**src/rtl/mem_tg_cfg_seq.sv**
```systemverilog
// Hardware sequencer for one memory traffic generator: writes the TG configuration,
// starts the test, polls for completion and collects pass/fail/failure-count results.
module mem_tg_cfg_seq #(
    parameter int unsigned POLL_INTERVAL  = 64,
    parameter int unsigned TIMEOUT_CYCLES = 1 << 24
) (
    input  logic        clk,
    input  logic        rst_n,
    input  logic        start,
    input  logic [31:0] cfg_loop_count,
    input  logic [31:0] cfg_write_count,
    input  logic [31:0] cfg_read_count,
    input  logic [31:0] cfg_burst_length,
    input  logic [63:0] cfg_wr_start_addr,
    input  logic [63:0] cfg_rd_start_addr,
    input  logic [1:0]  cfg_addr_mode_wr,
    input  logic [1:0]  cfg_addr_mode_rd,
    output logic [11:0] tg_address,
    output logic        tg_write,
    output logic        tg_read,
    output logic [31:0] tg_writedata,
    input  logic [31:0] tg_readdata,
    input  logic        tg_readdatavalid,
    input  logic        tg_waitrequest,
    output logic        busy,
    output logic        done,
    output logic        pass,
    output logic        fail,
    output logic        timeout,
    output logic [63:0] fail_count
);

    localparam int unsigned PW = (POLL_INTERVAL > 1) ? $clog2(POLL_INTERVAL) : 1;
    localparam int unsigned TW = $clog2(TIMEOUT_CYCLES + 1);

    typedef enum logic [2:0] {
        S_IDLE, S_CFG_WR, S_START_WR, S_POLL_WAIT, S_POLL_RD, S_RES_RD, S_DONE
    } state_e;

    state_e         state_q, state_d;
    logic [3:0]     idx_q, idx_d;
    logic           wr_q, wr_d, rd_q, rd_d, pend_q, pend_d;
    logic [11:0]    addr_q, addr_d;
    logic [31:0]    wdata_q, wdata_d;
    logic [PW-1:0]  poll_q, poll_d;
    logic [TW-1:0]  to_cnt_q, to_cnt_d;
    logic           busy_q, busy_d, done_q, done_d;
    logic           pass_q, pass_d, fail_q, fail_d, timeout_q, timeout_d;
    logic [63:0]    fc_q, fc_d;
    logic           res_pass_q, res_pass_d, res_fail_q, res_fail_d;
    logic [31:0]    res_lo_q, res_lo_d;
    // Loop count is never latched: it is consumed as the first write on the accept edge.
    logic [31:0]    wcnt_q, wcnt_d, rcnt_q, rcnt_d, burst_q, burst_d;
    logic [63:0]    wraddr_q, wraddr_d, rdaddr_q, rdaddr_d;
    logic [1:0]     mwr_q, mwr_d, mrd_q, mrd_d;

    logic           acc, rvalid, to_hit, fin, fin_to;
    logic [3:0]     nidx;
    logic [31:0]    cfg_wdata;

    function automatic logic [11:0] cfg_addr(input logic [3:0] i);
        case (i)
            4'd0:    return 12'h008;
            4'd1:    return 12'h00C;
            4'd2:    return 12'h010;
            4'd3:    return 12'h01C;
            4'd4:    return 12'h040;
            4'd5:    return 12'h044;
            4'd6:    return 12'h048;
            4'd7:    return 12'h078;
            4'd8:    return 12'h07C;
            default: return 12'h080;
        endcase
    endfunction

    function automatic logic [11:0] res_addr(input logic [1:0] i);
        case (i)
            2'd0:    return 12'h088;
            2'd1:    return 12'h08C;
            2'd2:    return 12'h090;
            default: return 12'h094;
        endcase
    endfunction

    assign acc    = (wr_q | rd_q) & ~tg_waitrequest;
    assign rvalid = pend_q & tg_readdatavalid;
    assign to_hit = (to_cnt_q == TW'(TIMEOUT_CYCLES));
    assign nidx   = idx_q + 4'd1;

    always_comb begin
        cfg_wdata = '0;
        case (nidx)
            4'd1:    cfg_wdata = wcnt_q;
            4'd2:    cfg_wdata = rcnt_q;
            4'd3:    cfg_wdata = burst_q;
            4'd4:    cfg_wdata = wraddr_q[31:0];
            4'd5:    cfg_wdata = wraddr_q[63:32];
            4'd6:    cfg_wdata = {30'd0, mwr_q};
            4'd7:    cfg_wdata = rdaddr_q[31:0];
            4'd8:    cfg_wdata = rdaddr_q[63:32];
            4'd9:    cfg_wdata = {30'd0, mrd_q};
            default: cfg_wdata = '0;
        endcase
    end

    always_comb begin
        state_d    = state_q;
        idx_d      = idx_q;
        wr_d       = wr_q;
        rd_d       = rd_q;
        pend_d     = pend_q;
        addr_d     = addr_q;
        wdata_d    = wdata_q;
        poll_d     = poll_q;
        to_cnt_d   = to_cnt_q;
        busy_d     = busy_q;
        done_d     = 1'b0;
        pass_d     = pass_q;
        fail_d     = fail_q;
        timeout_d  = timeout_q;
        fc_d       = fc_q;
        res_pass_d = res_pass_q;
        res_fail_d = res_fail_q;
        res_lo_d   = res_lo_q;
        wcnt_d     = wcnt_q;
        rcnt_d     = rcnt_q;
        burst_d    = burst_q;
        wraddr_d   = wraddr_q;
        rdaddr_d   = rdaddr_q;
        mwr_d      = mwr_q;
        mrd_d      = mrd_q;
        fin        = 1'b0;
        fin_to     = 1'b0;

        if ((state_q == S_POLL_WAIT || state_q == S_POLL_RD) && !to_hit) begin
            to_cnt_d = to_cnt_q + TW'(1);
        end

        case (state_q)
            S_IDLE, S_DONE: begin
                if (start) begin
                    wcnt_d    = cfg_write_count;
                    rcnt_d    = cfg_read_count;
                    burst_d   = cfg_burst_length;
                    wraddr_d  = cfg_wr_start_addr;
                    rdaddr_d  = cfg_rd_start_addr;
                    mwr_d     = cfg_addr_mode_wr;
                    mrd_d     = cfg_addr_mode_rd;
                    state_d   = S_CFG_WR;
                    idx_d     = '0;
                    wr_d      = 1'b1;
                    addr_d    = 12'h008;
                    wdata_d   = cfg_loop_count;
                    busy_d    = 1'b1;
                    pass_d    = 1'b0;
                    fail_d    = 1'b0;
                    timeout_d = 1'b0;
                    fc_d      = '0;
                end
            end
            S_CFG_WR: begin
                if (acc) begin
                    if (idx_q == 4'd9) begin
                        state_d = S_START_WR;
                        addr_d  = 12'h004;
                        wdata_d = 32'd1;
                    end else begin
                        idx_d   = nidx;
                        addr_d  = cfg_addr(nidx);
                        wdata_d = cfg_wdata;
                    end
                end
            end
            S_START_WR: begin
                if (acc) begin
                    wr_d     = 1'b0;
                    to_cnt_d = '0;
                    poll_d   = '0;
                    state_d  = S_POLL_WAIT;
                end
            end
            S_POLL_WAIT: begin
                if (to_hit) begin
                    fin    = 1'b1;
                    fin_to = 1'b1;
                end else if (poll_q == PW'(POLL_INTERVAL - 1)) begin
                    state_d = S_POLL_RD;
                    rd_d    = 1'b1;
                    addr_d  = 12'h0A8;
                end else begin
                    poll_d = poll_q + PW'(1);
                end
            end
            S_POLL_RD: begin
                // A timeout during a poll still waits out that read; its completion bit is discarded.
                if (acc) begin
                    rd_d   = 1'b0;
                    pend_d = 1'b1;
                end else if (rvalid) begin
                    pend_d = 1'b0;
                    if (to_hit) begin
                        fin    = 1'b1;
                        fin_to = 1'b1;
                    end else if (tg_readdata[0]) begin
                        state_d = S_RES_RD;
                        idx_d   = '0;
                        rd_d    = 1'b1;
                        addr_d  = 12'h088;
                    end else begin
                        state_d = S_POLL_WAIT;
                        poll_d  = '0;
                    end
                end
            end
            S_RES_RD: begin
                if (acc) begin
                    rd_d   = 1'b0;
                    pend_d = 1'b1;
                end else if (rvalid) begin
                    pend_d = 1'b0;
                    case (idx_q[1:0])
                        2'd0:    res_pass_d = tg_readdata[0];
                        2'd1:    res_fail_d = tg_readdata[0];
                        2'd2:    res_lo_d   = tg_readdata;
                        default: fin        = 1'b1;
                    endcase
                    if (idx_q[1:0] != 2'd3) begin
                        idx_d  = nidx;
                        rd_d   = 1'b1;
                        addr_d = res_addr(idx_q[1:0] + 2'd1);
                    end
                end
            end
            default: state_d = S_IDLE;
        endcase

        if (fin) begin
            state_d = S_DONE;
            done_d  = 1'b1;
            busy_d  = 1'b0;
            if (fin_to) begin
                timeout_d = 1'b1;
                pass_d    = 1'b0;
                fail_d    = 1'b0;
                fc_d      = '0;
            end else begin
                pass_d = res_pass_q;
                fail_d = res_fail_q;
                fc_d   = {tg_readdata, res_lo_q};
            end
        end
    end

    always_ff @(posedge clk or negedge rst_n) begin
        if (!rst_n) begin
            state_q    <= S_IDLE;
            idx_q      <= '0;
            wr_q       <= 1'b0;
            rd_q       <= 1'b0;
            pend_q     <= 1'b0;
            addr_q     <= '0;
            wdata_q    <= '0;
            poll_q     <= '0;
            to_cnt_q   <= '0;
            busy_q     <= 1'b0;
            done_q     <= 1'b0;
            pass_q     <= 1'b0;
            fail_q     <= 1'b0;
            timeout_q  <= 1'b0;
            fc_q       <= '0;
            res_pass_q <= 1'b0;
            res_fail_q <= 1'b0;
            res_lo_q   <= '0;
            wcnt_q     <= '0;
            rcnt_q     <= '0;
            burst_q    <= '0;
            wraddr_q   <= '0;
            rdaddr_q   <= '0;
            mwr_q      <= '0;
            mrd_q      <= '0;
        end else begin
            state_q    <= state_d;
            idx_q      <= idx_d;
            wr_q       <= wr_d;
            rd_q       <= rd_d;
            pend_q     <= pend_d;
            addr_q     <= addr_d;
            wdata_q    <= wdata_d;
            poll_q     <= poll_d;
            to_cnt_q   <= to_cnt_d;
            busy_q     <= busy_d;
            done_q     <= done_d;
            pass_q     <= pass_d;
            fail_q     <= fail_d;
            timeout_q  <= timeout_d;
            fc_q       <= fc_d;
            res_pass_q <= res_pass_d;
            res_fail_q <= res_fail_d;
            res_lo_q   <= res_lo_d;
            wcnt_q     <= wcnt_d;
            rcnt_q     <= rcnt_d;
            burst_q    <= burst_d;
            wraddr_q   <= wraddr_d;
            rdaddr_q   <= rdaddr_d;
            mwr_q      <= mwr_d;
            mrd_q      <= mrd_d;
        end
    end

    assign tg_address   = addr_q;
    assign tg_write     = wr_q;
    assign tg_read      = rd_q;
    assign tg_writedata = wdata_q;
    assign busy         = busy_q;
    assign done         = done_q;
    assign pass         = pass_q;
    assign fail         = fail_q;
    assign timeout      = timeout_q;
    assign fail_count   = fc_q;

endmodule

```
**config.mk**
```make
export PLATFORM = asap7
export DESIGN_NAME = mem_tg_cfg_seq
export DESIGN_NICKNAME = d
export VERILOG_FILES = /design/src/rtl/mem_tg_cfg_seq.sv
export SDC_FILE = /design/constraint.sdc
export NUM_CORES = 1
export LEC_CHECK = 0
export ABC_AREA = 0
export BUFFER_PORTS_ARGS = -buffer_cell BUFx2_ASAP7_75t_R
export CAP_MARGIN = 20
export CELL_PAD_IN_SITES_DETAIL_PLACEMENT = 1
export CELL_PAD_IN_SITES_GLOBAL_PLACEMENT = 1
export CORE_AREA = 1 1 25.1 25.3
export CORNER = BC
export DETAILED_ROUTE_END_ITERATION = 6
export DIE_AREA = 0 0 26.1 26.3
export PLACE_DENSITY_LB_ADDON = 0.1
export SYNTH_ARGS = -nofsm -noshare
export SYNTH_HDL_FRONTEND = slang
export SYNTH_SLANG_ARGS = --single-unit
```
**constraint.sdc**
```tcl
# times in ps, capacitances in fF
create_clock -name clk -period 565 [get_ports clk]
set_input_delay 113 -clock clk [delete_from_list [all_inputs] [get_ports clk]]
set_output_delay 113 -clock clk [all_outputs]
set_load 3 [all_outputs]
```
Word-level counts from Yosys, hierarchy flattened
Memories as Yosys holds them, arrays and structs flattened.
Index checks and enable logic that the tools add are counted.
{ "classes": {"addsub": 4, "n_eq_ne": 53, "n_mux": 93, "n_bitwise": 5, "n_reduce_logical": 31} }
{ "op_table": {"columns": ["cell", "count"], "rows": [
  ["32-bit one-hot mux with 9 select lines", 1],
  ["64-bit two-way mux", 4],
  ["12-bit two-way mux", 12],
  ["32-bit two-way mux", 3],
  ["25-bit two-way mux", 3],
  ["32-bit one-hot mux with 2 select lines", 1],
  ["12-bit one-hot mux with 5 select lines", 1],
  ["6-bit two-way mux", 7],
  ["4-bit two-way mux", 10],
  ["3-bit != test (second input constant)", 13],
  ["3-bit two-way mux", 11],
  ["1-bit two-way mux", 32],
  ["2-bit != test (second input constant)", 16],
  ["25-bit by 1-bit adder with 25-bit output (second input constant)", 1],
  ["25-bit equality test (second input constant)", 1],
  ["3-bit one-hot mux with 6 select lines", 1],
  ["6-bit one-hot mux with 3 select lines", 1],
  ["4-bit by 3-bit equality test with 1-bit output (second input constant)", 4],
  ["4-bit one-hot mux with 4 select lines", 1],
  ["8-bit AND reduction", 2],
  ["5-bit one-hot mux with 3 select lines", 1],
  ["4-bit equality test (second input constant)", 3],
  ["12-bit AND reduction", 1],
  ["4-bit AND reduction", 3],
  ["33 further kinds", 53]
]} }
{ "totals": {"out_inout_bits": 115, "mem_bits_ro": 96, "reg_bits": 416, "input_bits": 297, "mem_count": 1, "elab_cells": 212} }
{ "memory_table": {"columns": ["memory", "words", "width", "rd", "rd_clocked_by_memory_dff", "wr", "line_no", "source"], "rows": [
  ["(name not given)", 16, 6, 1, 0, 0, "62", "case (i)"]
]} }

Logic depth before layout (Yosys ltp)
Gate-level depths: netlist of the first run.
{ "depth": {"ltp_word": 8, "depth_mapped": 9, "depth_no_buf": 6} }

Worst setup path after synthesis of the first run
Ideal clock, no wire load.
{ "synth_path": {"kind": "input port to flip-flop", "from": "input port tg_waitrequest", "to": "register fail_q, in the netlist fail", "path_buffers": 1, "t_required_ps": 549.3, "slack_ps": 280.2, "cell_stages": 7, "setup_time_ps": 15.7, "arrival_time_ps": 269.1, "cell_sequence": "AO21x1 > AND3x1 > AND3x1 > AOI21x1 > NAND2x2 > BUFx3 > OAI22x1"} }
{ "synth_between": {"elab_chain_len": 6, "word_cells_on_any_way": 11, "cone_classes": "mux (6); bitwise (2); reduce/logical (3)"} }
{ "synth_rtl": {"columns": ["element", "line_no", "source"], "rows": [
  ["start: declaration", "24", "input logic tg_waitrequest,"],
  ["1-bit inverter *", "85", "assign acc = (wr_q | rd_q) & ~tg_waitrequest;"],
  ["1-bit AND *", "85", null],
  ["1-bit two-way mux (on tied branches)", "216, 196", null],
  ["1-bit one-hot mux with 3 select lines / 1-bit one-hot mux with 2 select lines (equally long branches)", "139", "case (state_q)"],
  ["2-bit nonzero test (no line) / 1-bit two-way mux (equally long branches)", null, null],
  ["2-bit AND reduction (no line) / 1-bit two-way mux (equally long branches)", null, null],
  ["end signal: assignment", "294", "fail_q <= fail_d;"],
  ["end: declaration", "48", "logic pass_q, pass_d, fail_q, fail_d, timeout_q, timeout_d;"]
]} }
Every way passes the cells marked *; elsewhere a longest branch is shown, timed or not.
A chain may end at the register's enable or synchronous reset.

Worst setup path after layout of the first run
{ "layout_path": {"from": "register state_q[1]", "to": "register rdaddr_q[12]"} }
{ "layout_between": {"elab_chain_len": 3, "word_cells_on_any_way": 4, "cone_classes": "eq/ne (1); reduce/logical (3)"} }
{ "layout_rtl": {"columns": ["element", "line_no", "source"], "rows": [
  ["start: declaration", "40", "state_e state_q, state_d;"],
  ["start signal: assignment", "282", "state_q <= state_d;"],
  ["3-bit equality test / 3-bit zero test (equally long branches)", "139", null],
  ["2-bit OR reduction *", "139", null],
  ["2-bit AND reduction (no line) *", null, null],
  ["end signal: assignment", "304", "rdaddr_q <= rdaddr_d;"],
  ["end: declaration", "54", "logic [63:0] wraddr_q, wraddr_d, rdaddr_q, rdaddr_d;"]
]} }
Marks and branches as above.

==> results of run 1 <==
-- layer usage --
layer	share of wire (%)	track usage, %	up-vias
M1	-	-	7168
M2	35	31.0	11500
M3	45	23.6	1558
M4	14	4.66	285
M5	5.4	4.05	4
M6	0	0	0
M7	0	0	-
-- power groups by stage --
stage                     combinational [mW]  clock, mW  sequential, mW
after floorplan                         1.82          0            1.93
after global placement                  2.07          0            1.98
final                                   2.14      0.829            1.97
after detailed placement                2.10          0            1.99
after CTS                               2.11      0.837            1.97
after global routing                    2.22      0.866            2.00
-- worst max-delay path, delay by kind of cell (launching register included) --
family	cells	cell delay, ps
DFF	1	87
and+or+nand+nor	2	64
buffers and inverters	1	54
xor gates and xnor gates	1	41
AOI/OAI and AO/OA	1	17
-- Yosys cell counts --
master | number | area share [%]
OR4x2 | 4 | 0.17
AO221x1 | 5 | 0.26
OAI21x1 | 20 | 0.83
OR3x4 | 3 | 0.14
OA22x2 | 5 | 0.26
OAI22x1 | 37 | 1.9
AOI22x1 | 2 | 0.10
XOR2x2 | 2 | 0.11
AO31x2 | 1 | 0.083
NOR2x1 | 271 | 8.4
TIEHIx1 | 1 | 0.016
AND4x2 | 1 | 0.041
BUFx2 | 130 | 3.4
AO21x1 | 342 | 11
AND4x1 | 7 | 0.25
OR4x1 | 17 | 0.62
OR2x2 | 17 | 0.53
OR3x1 | 34 | 1.1
INVx1 | 133 | 2.1
XNOR2x2 | 2 | 0.11
AND2x2 | 43 | 1.3
OA222x2 | 59 | 3.7
OA211x2 | 39 | 1.6
NOR3x1 | 3 | 0.17
OA21x2 | 17 | 0.62
NAND2x1 | 21 | 0.65
NAND3x1 | 30 | 1.7
NAND2x2 | 1 | 0.052
AND5x1 | 1 | 0.041
MAJx2 | 1 | 0.047
NOR3x2 | 1 | 0.10
AOI21x1 | 5 | 0.21
BUFx6f | 1 | 0.052
DFFASRHQNx1 | 410 | 55
INVx2 | 2 | 0.041
AO22x1 | 4 | 0.19
AND3x1 | 32 | 0.99
BUFx3 | 9 | 0.28
AND3x2 | 5 | 0.18
TIELOx1 | 1 | 0.016
OR5x1 | 5 | 0.21
AOI221x1 | 1 | 0.072
AO32x1 | 40 | 1.7
-- sequential cells by signal, summed over array words and instances, names as in the netlist, 25 cells and up --
| name | flops |
|---|---|
| to_cnt_q | 25 |
| res_lo_q | 32 |
| rcnt_q | 32 |
| burst_q | 32 |
| tg_writedata | 32 |
| fail_count | 64 |
| wcnt_q | 32 |
| wraddr_q | 64 |
| rdaddr_q | 64 |
-- final timing paths --
kind                        startpoint  cells past startpoint  slack (ps)          endpoint
max                         state_q[1]                      5         121      rdaddr_q[12]
min                        res_lo_q[3]                      1          34     fail_count[3]
max reg2reg                 state_q[1]                      5         121      rdaddr_q[12]
min reg2reg                res_lo_q[3]                      1          34     fail_count[3]
max in group asynchronous        rst_n                      2         378  tg_writedata[17]
min in group asynchronous        rst_n                      1          42     tg_address[3]
-- stage by stage --
stage	hold WS [ps]	instances	util, %
after global routing	35.6	2675	58.1
after floorplan	36.9	2179	-
after global placement	38.1	2635	56.4
final	34.1	2675	58.1
after detailed placement	38.4	2635	56.4
after CTS	36.0	2674	58.1
-- logic make-up (layout without fill, tap and decap cells) --
kind of cell	Yosys count	in the layout	synth area share, %
and+or+nand+nor	496	496	16.7
xor gates and xnor gates	4	4	0.228
AOI/OAI and AO/OA	577	577	22.1
adders and majority gates	1	1	0.0466
buffers and inverters	275	593	5.80
other	2	416	0.0310
DFF	410	410	55.2
-- area by class of cell --
cell class / instances / area, µm² / area share (%)
flip-flops and latches: 410 / 155 / 46.3
repair buffers: 419 / 31.4 / 9.35
clock inverters: 7 / 0.598 / 0.178
clock buffers: 32 / 8.75 / 2.61
tie cells: 416 / 18.2 / 5.42
multi-input cells: 1078 / 110 / 32.8
well taps: 178 / 5.19 / 1.55
inverters: 135 / 5.93 / 1.77
==> key figures, run 1 <==
Run status
  • Outcome: finished, violations left
  • Failing checks: max-slew violations

Finish
  • Layout cell share with drive strength beyond 1: about a quarter
  • Synthesis-to-layout area growth: 19.1%
  • Layout Nets: 2779
  • Antenna diodes: 0
  • Layout fillers: roughly 4000
  • Commonest cells after routing, fill and taps aside: 410 x DFFASRHQNx1, 410 x TIEHIx1, 404 x BUFx2
  • Design area: 336 µm²

Timing
  • Slew HR: -16.5%
  • Clock Skews: between 10 and 15 ps
  • Tcrit/Tclk final: slightly below 80%
  • RSZ-0062 raised after global routing: no
  • Final Worst Setup Slack: 121 ps
  • Peak Freq: 2250 MHz
  • Final hold vios: 0
  • Pins Over Slew Limit: 63
  • Final setup viols: 0
  • Slew @ Worst Pin: 373 ps
  • Min Tclk post-route: approximately 440 ps
  • Total negative slack: 0 ps

Route
  • Length of routed M3 wiring: ~3.4 mm
  • M2 WL: 2.62 mm
  • Routed WL per cell: 2.79 µm
  • WL final: 7.46 mm
  • M4 Wirelength: 1.06 mm
  • Number of detailed-route iterations in the first pass: 4
  • DR iter-0 viols: approximately 640
  • Via count: 20500
  • Routed Antenna Nets: 0
  • Drt via density: 7.67
  • DR DRC count: 0

Critical path
  • WP data arrival: 500 ps
  • Crit path capture type: flop
  • Setup crit start kind: flop
  • CP max-delay cell: DFFASRHQNx1
  • Biggest cell delay along the critical path: 87 ps
  • Worst path cell trace: XNOR2x2 > AND3x4 > BUFx6f > NOR2x1 > AO21x1
  • Critical Path Fanout Max: 131
  • Critical Path RT: 620 ps
  • Setup CP Type: flop to flop

Yosys
  • Post-Syn Area per Cell: 0.160 µm²
  • Synthesized flop and latch total: 410
  • Yosys warning total: 1
  • Mapped Area: 282 µm²
  • Unique masters post-synth: 43
  • Mapped Cells: 1765
  • Sequential area share after synthesis: 55.2%

Power
  • Pint: 3.14 mW
  • Cell area power density: 14700 nW/µm²
  • Switching pwr: 1.80 mW
  • Clock share of power: between 15 and 20%
  • Sw Ratio: ~36%
  • Power Total: 4.94 mW
  • Leak: between 150 and 200 nW
  • Comb pwr share: between 40% and 50%
  • Max IR drop VDD: 5.42 mV
  • Sequential share of power: 39.9%

Clocking
  • Clk root buf: BUFx8
  • CTS tree: built
  • Latest clock arrival within the worst-skew pair: 76 ps
  • Clk sink count: 410
  • Max Root-Sink Buffers: 3
  • Post-CTS setup buffers: 0
  • Hold_buf cts: 0
  • Clock transition at path regs: 18 ps
  • CTS H-Tree Depth: 1
  • Post-CTS Resized: 0
  • CTS buffer count: 22

Min path
  • Worst Hold Class: flop to flop

Placement
  • Setup WS pre-CTS: 168 ps
  • Final GP Congestion: ~0.59
  • HPWL Detailed: 5.46 mm
  • Placed cell area: 326 µm²
  • Port-buffer cells: between 400 and 500

GRT
  • Number of global-route vias before repair: approximately 19000
  • Largest net degree at the start of global routing: 132
  • Total Routing Usage GR: 12.7%
  • Congestion Overflow GR: 0
  • Global-route wire length before repair: ~11 mm

Floorplanning
  • # rows: 89
  • I/O Pins: around 410
  • Core area: 577 µm²
  • Die area: roughly 690 µm²
  • Die Height: 26.3 µm
  • Starting density of the core: 48.8%
  • Width of the die: approximately 26 µm

Job
  • Max_cap viols: 0
Power figures use the tool's default switching activity.
==> run 2, diff against run 1 <==
CORE_AREA = 1 1 25.9 26.1   (was 1 1 25.1 25.3)
DIE_AREA = 0 0 26.9 27.1   (was 0 0 26.1 26.3)
clock period = 460 ps   (was 565 ps; I/O delays follow)
==> run 2 against run 1 <==
Net effect:
- the flow now finishes without violations
- non-clock buffer count is 13 higher
- sequential cell count stayed put
- sequential power is 26% higher
- clock power is 23% higher
- first-iteration DRC count is 45% higher
- critical endpoint is now wcnt_q[9]
- largest cell class unchanged
- largest power group unchanged
==> key figures, run 2 (synthesized netlist as in run 1, its figures left out) <==
Route
  • DR iter-0 viols: 921
  • Routed Antenna Nets: 0
  • Number of detailed-route iterations in the first pass: 6
  • Length of routed M3 wiring: 3.50 mm
  • Via count: 21000
  • DR DRC count: 0
  • WL final: 8.19 mm
  • M2 WL: 3.04 mm
  • Drt via density: 7.80
  • Routed WL per cell: 3.04 µm
  • M4 Wirelength: 1.27 mm

Floorplanning
  • Die area: around 730 µm²
  • # rows: just over 90
  • Starting density of the core: 45.7%
  • I/O Pins: 412
  • Core area: slightly above 600 µm²
  • Width of the die: 26.9 µm
  • Die Height: ~27 µm

Critical path
  • Setup CP Type: flop to flop
  • Critical Path RT: 516 ps
  • CP max-delay cell: DFFASRHQNx1
  • Worst path cell trace: XNOR2x2 > AND3x4 > BUFx6f > NOR2x1 > AO21x1
  • WP data arrival: between 400 and 500 ps
  • Setup crit start kind: flop
  • Crit path capture type: flop
  • Biggest cell delay along the critical path: 88 ps
  • Critical Path Fanout Max: 142

Finish
  • Layout fillers: approximately 4100
  • Register area: 155 µm²
  • Area occupied by multi-input gates: 110 µm²
  • Final std cells w/o fill: between 2000 and 3000
  • Layout Nets: 2792
  • Layout cell share with drive strength beyond 1: 27.0%
  • Synthesis-to-layout area growth: 19.6%
  • Commonest cells after routing, fill and taps aside: 410 x DFFASRHQNx1, 410 x TIEHIx1, 407 x BUFx2
  • Antenna diodes: 0

GRT
  • Global-route wire length before repair: 11.9 mm
  • Total Routing Usage GR: 13.1%
  • Congestion Overflow GR: 0
  • Largest net degree at the start of global routing: about 140
  • Number of global-route vias before repair: 18800

Timing
  • Slew HR: roughly 7.0%
  • Slew @ Worst Pin: 298 ps
  • Min Tclk post-route: between 300 and 400 ps
  • Clock Skews: 7.67 ps
  • Hold slack: 26.2 ps
  • Final setup viols: 0
  • Tcrit/Tclk final: between 70 and 80%
  • Final hold vios: 0
  • RSZ-0062 raised after global routing: no
  • Total negative slack: 0 ps
  • Peak Freq: 2780 MHz
  • Pins Over Slew Limit: 0

Clocking
  • Latest clock arrival within the worst-skew pair: 73 ps
  • CTS H-Tree Depth: 1
  • Post-CTS setup buffers: 0
  • Max Root-Sink Buffers: 3
  • Clk root buf: BUFx8
  • CTS buffer count: 22
  • CTS tree: built
  • Clk sink count: 410
  • Hold_buf cts: 0
  • Post-CTS Resized: 0
  • Clock transition at path regs: around 17 ps

Placement
  • Post-Place Cells: 2654
  • Final GP Congestion: 0.641
  • Port-buffer cells: a little over 400
  • HPWL Detailed: a little over 6 mm

Min path
  • Worst Hold Class: input port to asynchronous set/reset pin

Power
  • Power Total: 6.11 mW
  • Cell area power density: 18100 nW/µm²
  • Leak: about 150 nW
  • Max IR drop VDD: about 5.7 mV

Job
  • Max_cap viols: 0

Run status
  • Outcome: finished, final reports clean
-- run 2: path summary, 6_finish.rpt --
check | from | to | slack [ps] | cells past startpoint
hold reg to reg | res_lo_q[28] | fail_count[28] | 33 | 1
hold / removal | rst_n | tg_address[7] | 26 | 1
setup / recovery | state_q[1] | wcnt_q[9] | 101 | 5
min in group clk | tg_readdata[29] | fail_count[61] | 30 | 2
setup reg to reg | state_q[1] | wcnt_q[9] | 101 | 5
max in group asynchronous | rst_n | rdaddr_q[61] | 269 | 2
-- run 2: where the power goes --
group / internal [mW] / switching (mW)
clock: 0.540 / 0.475
combinational: 1.30 / 1.31
sequential: 2.01 / 0.483
-- run 2: final cells by class --
| type | count | area share, % |
|---|---|---|
| flip-flops and latches | 410 | 46.1 |
| multi-input cells | 1078 | 32.7 |
| repair buffers | 432 | 9.70 |
| tie cells | 416 | 5.40 |
| clock buffers | 34 | 2.61 |
| inverters | 135 | 1.76 |
| well taps | 184 | 1.59 |
| clock inverters | 5 | 0.126 |
-- run 2: metal layers --
| layer | GRT usage, % | part of all wire (%) | up-vias |
|---|---|---|---|
| M1 | - | - | 7193 |
| M2 | 32.2 | 37 | 11800 |
| M3 | 23.2 | 43 | 1666 |
| M4 | 6.40 | 16 | 307 |
| M5 | 3.38 | 4.5 | 6 |
| M6 | 0 | 0 | 0 |
| M7 | 0 | 0 | - |
-- run 2: critical path: cells and delay by family (launching register included) --
kind	cells	cell delay, ps
simple gates	2	58
compound gates	1	17
xor+xnor	1	41
flops	1	88
buf+inv	1	45
-- run 2: stage by stage --
stage | worst slack (ps) | utilization, % | cell area, µm²
final | 101 | 54.6 | 337
after global routing | 96.0 | 54.6 | 337
after CTS | 102 | 54.5 | 337
after detailed placement | 112 | 53.1 | 327
after global placement | 117 | 53.1 | 327
after floorplan | 196 | - | 300
==> run 3, diff against run 2 <==
CORE_AREA = 1 1 27.4 27.6   (was 1 1 25.9 26.1)
DIE_AREA = 0 0 28.4 28.6   (was 0 0 26.9 27.1)
clock period = 330 ps   (was 460 ps; I/O delays follow)
==> run 3 against run 2 <==
Net effect:
- combinational power increased by 42%
- sequential cell count unchanged
- non-clock buffer count increased by 50
- utilization is 5.3 points lower
- cell area is 2.0% higher
- first-iteration DRC count down 26%
- worst hold slack worse by 22 ps
- total power grew 39%
- sequential share of layout area is 0.92 points lower
- routed wire length decreased by 3.3%
- register-to-register slack worse by 83 ps
- via count fell by 0.69%
- critical path type unchanged
- critical endpoint is now wcnt_q[29]
- largest cell class unchanged
==> key figures, run 3 (synthesized netlist as in run 1, its figures left out) <==
Route
  • WL final: 7.92 mm
  • Drt via density: 7.44
  • DR DRC count: 0
  • M2 WL: 3.20 mm
  • Via count: 20900
  • Routed Antenna Nets: 0
  • Length of routed M3 wiring: 3.52 mm
  • Uppermost layer routed: M6
  • Number of detailed-route iterations in the first pass: 4
  • M4 Wirelength: 831 µm
  • Routed WL per cell: approximately 2.8 µm
  • DR iter-0 viols: 677

Floorplanning
  • Core area: 697 µm²
  • Die area: 812 µm²
  • I/O Pins: 412
  • Width of the die: 28.4 µm
  • # rows: 98
  • Die Height: 28.6 µm
  • Starting density of the core: 40.4%

Critical path
  • FF-to-FF Start: state_q[1]
  • Biggest cell delay along the critical path: a little under 70 ps
  • R2R depth: 7
  • Critical Path Most Common Cell: BUFx6f
  • Setup crit start kind: flop
  • Critical Path RT: 387 ps
  • R2R setup slack: 18 ps
  • Worst path cell trace: BUFx3 > XNOR2x2 > AND3x4 > BUFx6f > BUFx6f > NOR2x1 > AO21x1
  • WP data arrival: roughly 370 ps
  • Crit path capture type: flop
  • Worst reg2reg path endpoint: wcnt_q[29]
  • Setup CP Type: flop to flop
  • CP max-delay cell: DFFASRHQNx1
  • Critical Path Fanout Max: 51

Clocking
  • CTS H-Tree Depth: 1
  • Post-CTS setup buffers: 0
  • Latest clock arrival within the worst-skew pair: 73 ps
  • Clk root buf: BUFx8
  • Clock transition at path regs: 15 ps
  • CTS buffer count: 23
  • Max Root-Sink Buffers: 3
  • Clk sink count: 410
  • CTS tree: built

Min path
  • Hold endpoint: fail_count[39]
  • Min-delay src: tg_readdata[7]
  • Min-Delay Path Depth: 2
  • Worst Hold Class: input port to flop

Run status
  • Outcome: finished, final reports clean

Placement
  • Port-buffer cells: 405
  • Final GP Congestion: slightly below 0.6
  • HPWL Detailed: 5.77 mm

Timing
  • Peak Freq: ~3200 MHz
  • Pins Over Slew Limit: 0
  • RSZ-0062 raised after global routing: no
  • Slew HR: 26.7%
  • Min Tclk post-route: 312 ps
  • Tcrit/Tclk final: 94.6%
  • Total negative slack: 0 ps
  • Final setup viols: 0
  • Final hold vios: 0
  • Clock Skews: approximately 8 ps
  • Slew @ Worst Pin: 235 ps

GRT
  • Total Routing Usage GR: 11.3%
  • Number of global-route vias before repair: 19100
  • Global-route wire length before repair: 11.6 mm
  • Largest net degree at the start of global routing: between 80 and 90
  • Congestion Overflow GR: 0

Power
  • Max IR drop VDD: 6.71 mV
  • Sw Ratio: 36.8%
  • Leak: 158 nW
  • Switching pwr: 3.14 mW
  • Comb pwr share: 43.5%
  • Power Total: 8.53 mW
  • Cell area power density: 24800 nW/µm²
  • Pint: 5.39 mW
  • Sequential share of power: 39.4%
  • Clock share of power: 17.1%

Job
  • Max_cap viols: 0

Finish
  • Layout cell share with drive strength beyond 1: 28.4%
  • Synthesis-to-layout area growth: 22.0%
  • Most common cell after layout, fill and taps aside: BUFx2
  • Antenna diodes: 0
  • Commonest cells after routing, fill and taps aside: 441 x BUFx2, 410 x DFFASRHQNx1, 410 x TIEHIx1
  • Layout Nets: ~2800
==> run 3: changes by cell type in the layout (fill, tap and decap cells not counted), sizes merged <==
cell	change
BUF	+51
INV	-2
CKINVDC	+1
==> run 3: worst max-delay path: cells and delay by family, from the launching register on <==
family                 cells  cell delay (ps)
AO/OA/AOI/OAI              1               15
flip-flops                 1               69
buffers and inverters      3               88
XOR/XNOR                   1               31
AND/OR/NAND/NOR            2               46
==> run 3: cell type report <==
| class | instances | area (µm²) |
|---|---|---|
| Multi-Input combinational cell | 1078 | 110 |
| Clock inverter | 4 | 0.569 |
| Clock buffer | 35 | 9.14 |
| Sequential cell | 410 | 155 |
| Fill cell | 4550 | 354 |
| Timing Repair Buffer | 482 | 37.2 |
| Tap cell | 246 | 7.17 |
| Tie cell | 416 | 18.2 |
| Inverter | 135 | 5.93 |
==> run 3: metal layers <==
layer,track usage (%),up-vias
M7,0,-
M6,0,0
M5,3.27,4
M4,3.13,281
M3,20.7,1268
M2,29.3,12000
M1,-,7294
==> run 3: power by group through the flow <==
stage | combinational, mW | clock [mW] | sequential [mW]
after floorplan | 3.12 | 0 | 3.30
after global placement | 3.63 | 0 | 3.38
after detailed placement | 3.67 | 0 | 3.40
after CTS | 3.69 | 1.48 | 3.36
after global routing | 3.87 | 1.53 | 3.40
final | 3.71 | 1.46 | 3.36
==> run 3: through the flow <==
stage	utilization, %	instances	setup slack, ps	cell area [µm²]	hold WS, ps
2_1_floorplan	-	2179	72.5	300	36.9
3_3_place_gp	47.5	2733	49.4	332	37.9
3_5_place_dp	47.5	2733	44.7	332	38.4
4_1_cts	49.3	2806	39.5	344	0.0237
5_1_grt	49.3	2806	21.2	344	0.232
6_report	49.3	2806	17.8	344	4.06
==> run 3: repair_timing <==
item | 4_1_cts | 5_1_grt
hold endpoints to repair | 34 | 0
hold buffers | 34 | 0
gates resized for setup | 0 | 0
==> run 3: worst max-delay path by stage <==
stage	start	endpoint	slack, ps	depth (start not counted)
2_1_floorplan	to_cnt_q[0]	to_cnt_q[21]	73	7
3_3_place_gp	state_q[1]	to_cnt_q[20]	49	6
3_5_place_dp	state_q[1]	fail_count[8]	45	7
4_1_cts	state_q[1]	rcnt_q[19]	40	7
5_1_grt	state_q[1]	rcnt_q[19]	21	7
6_report	state_q[1]	wcnt_q[29]	18	7
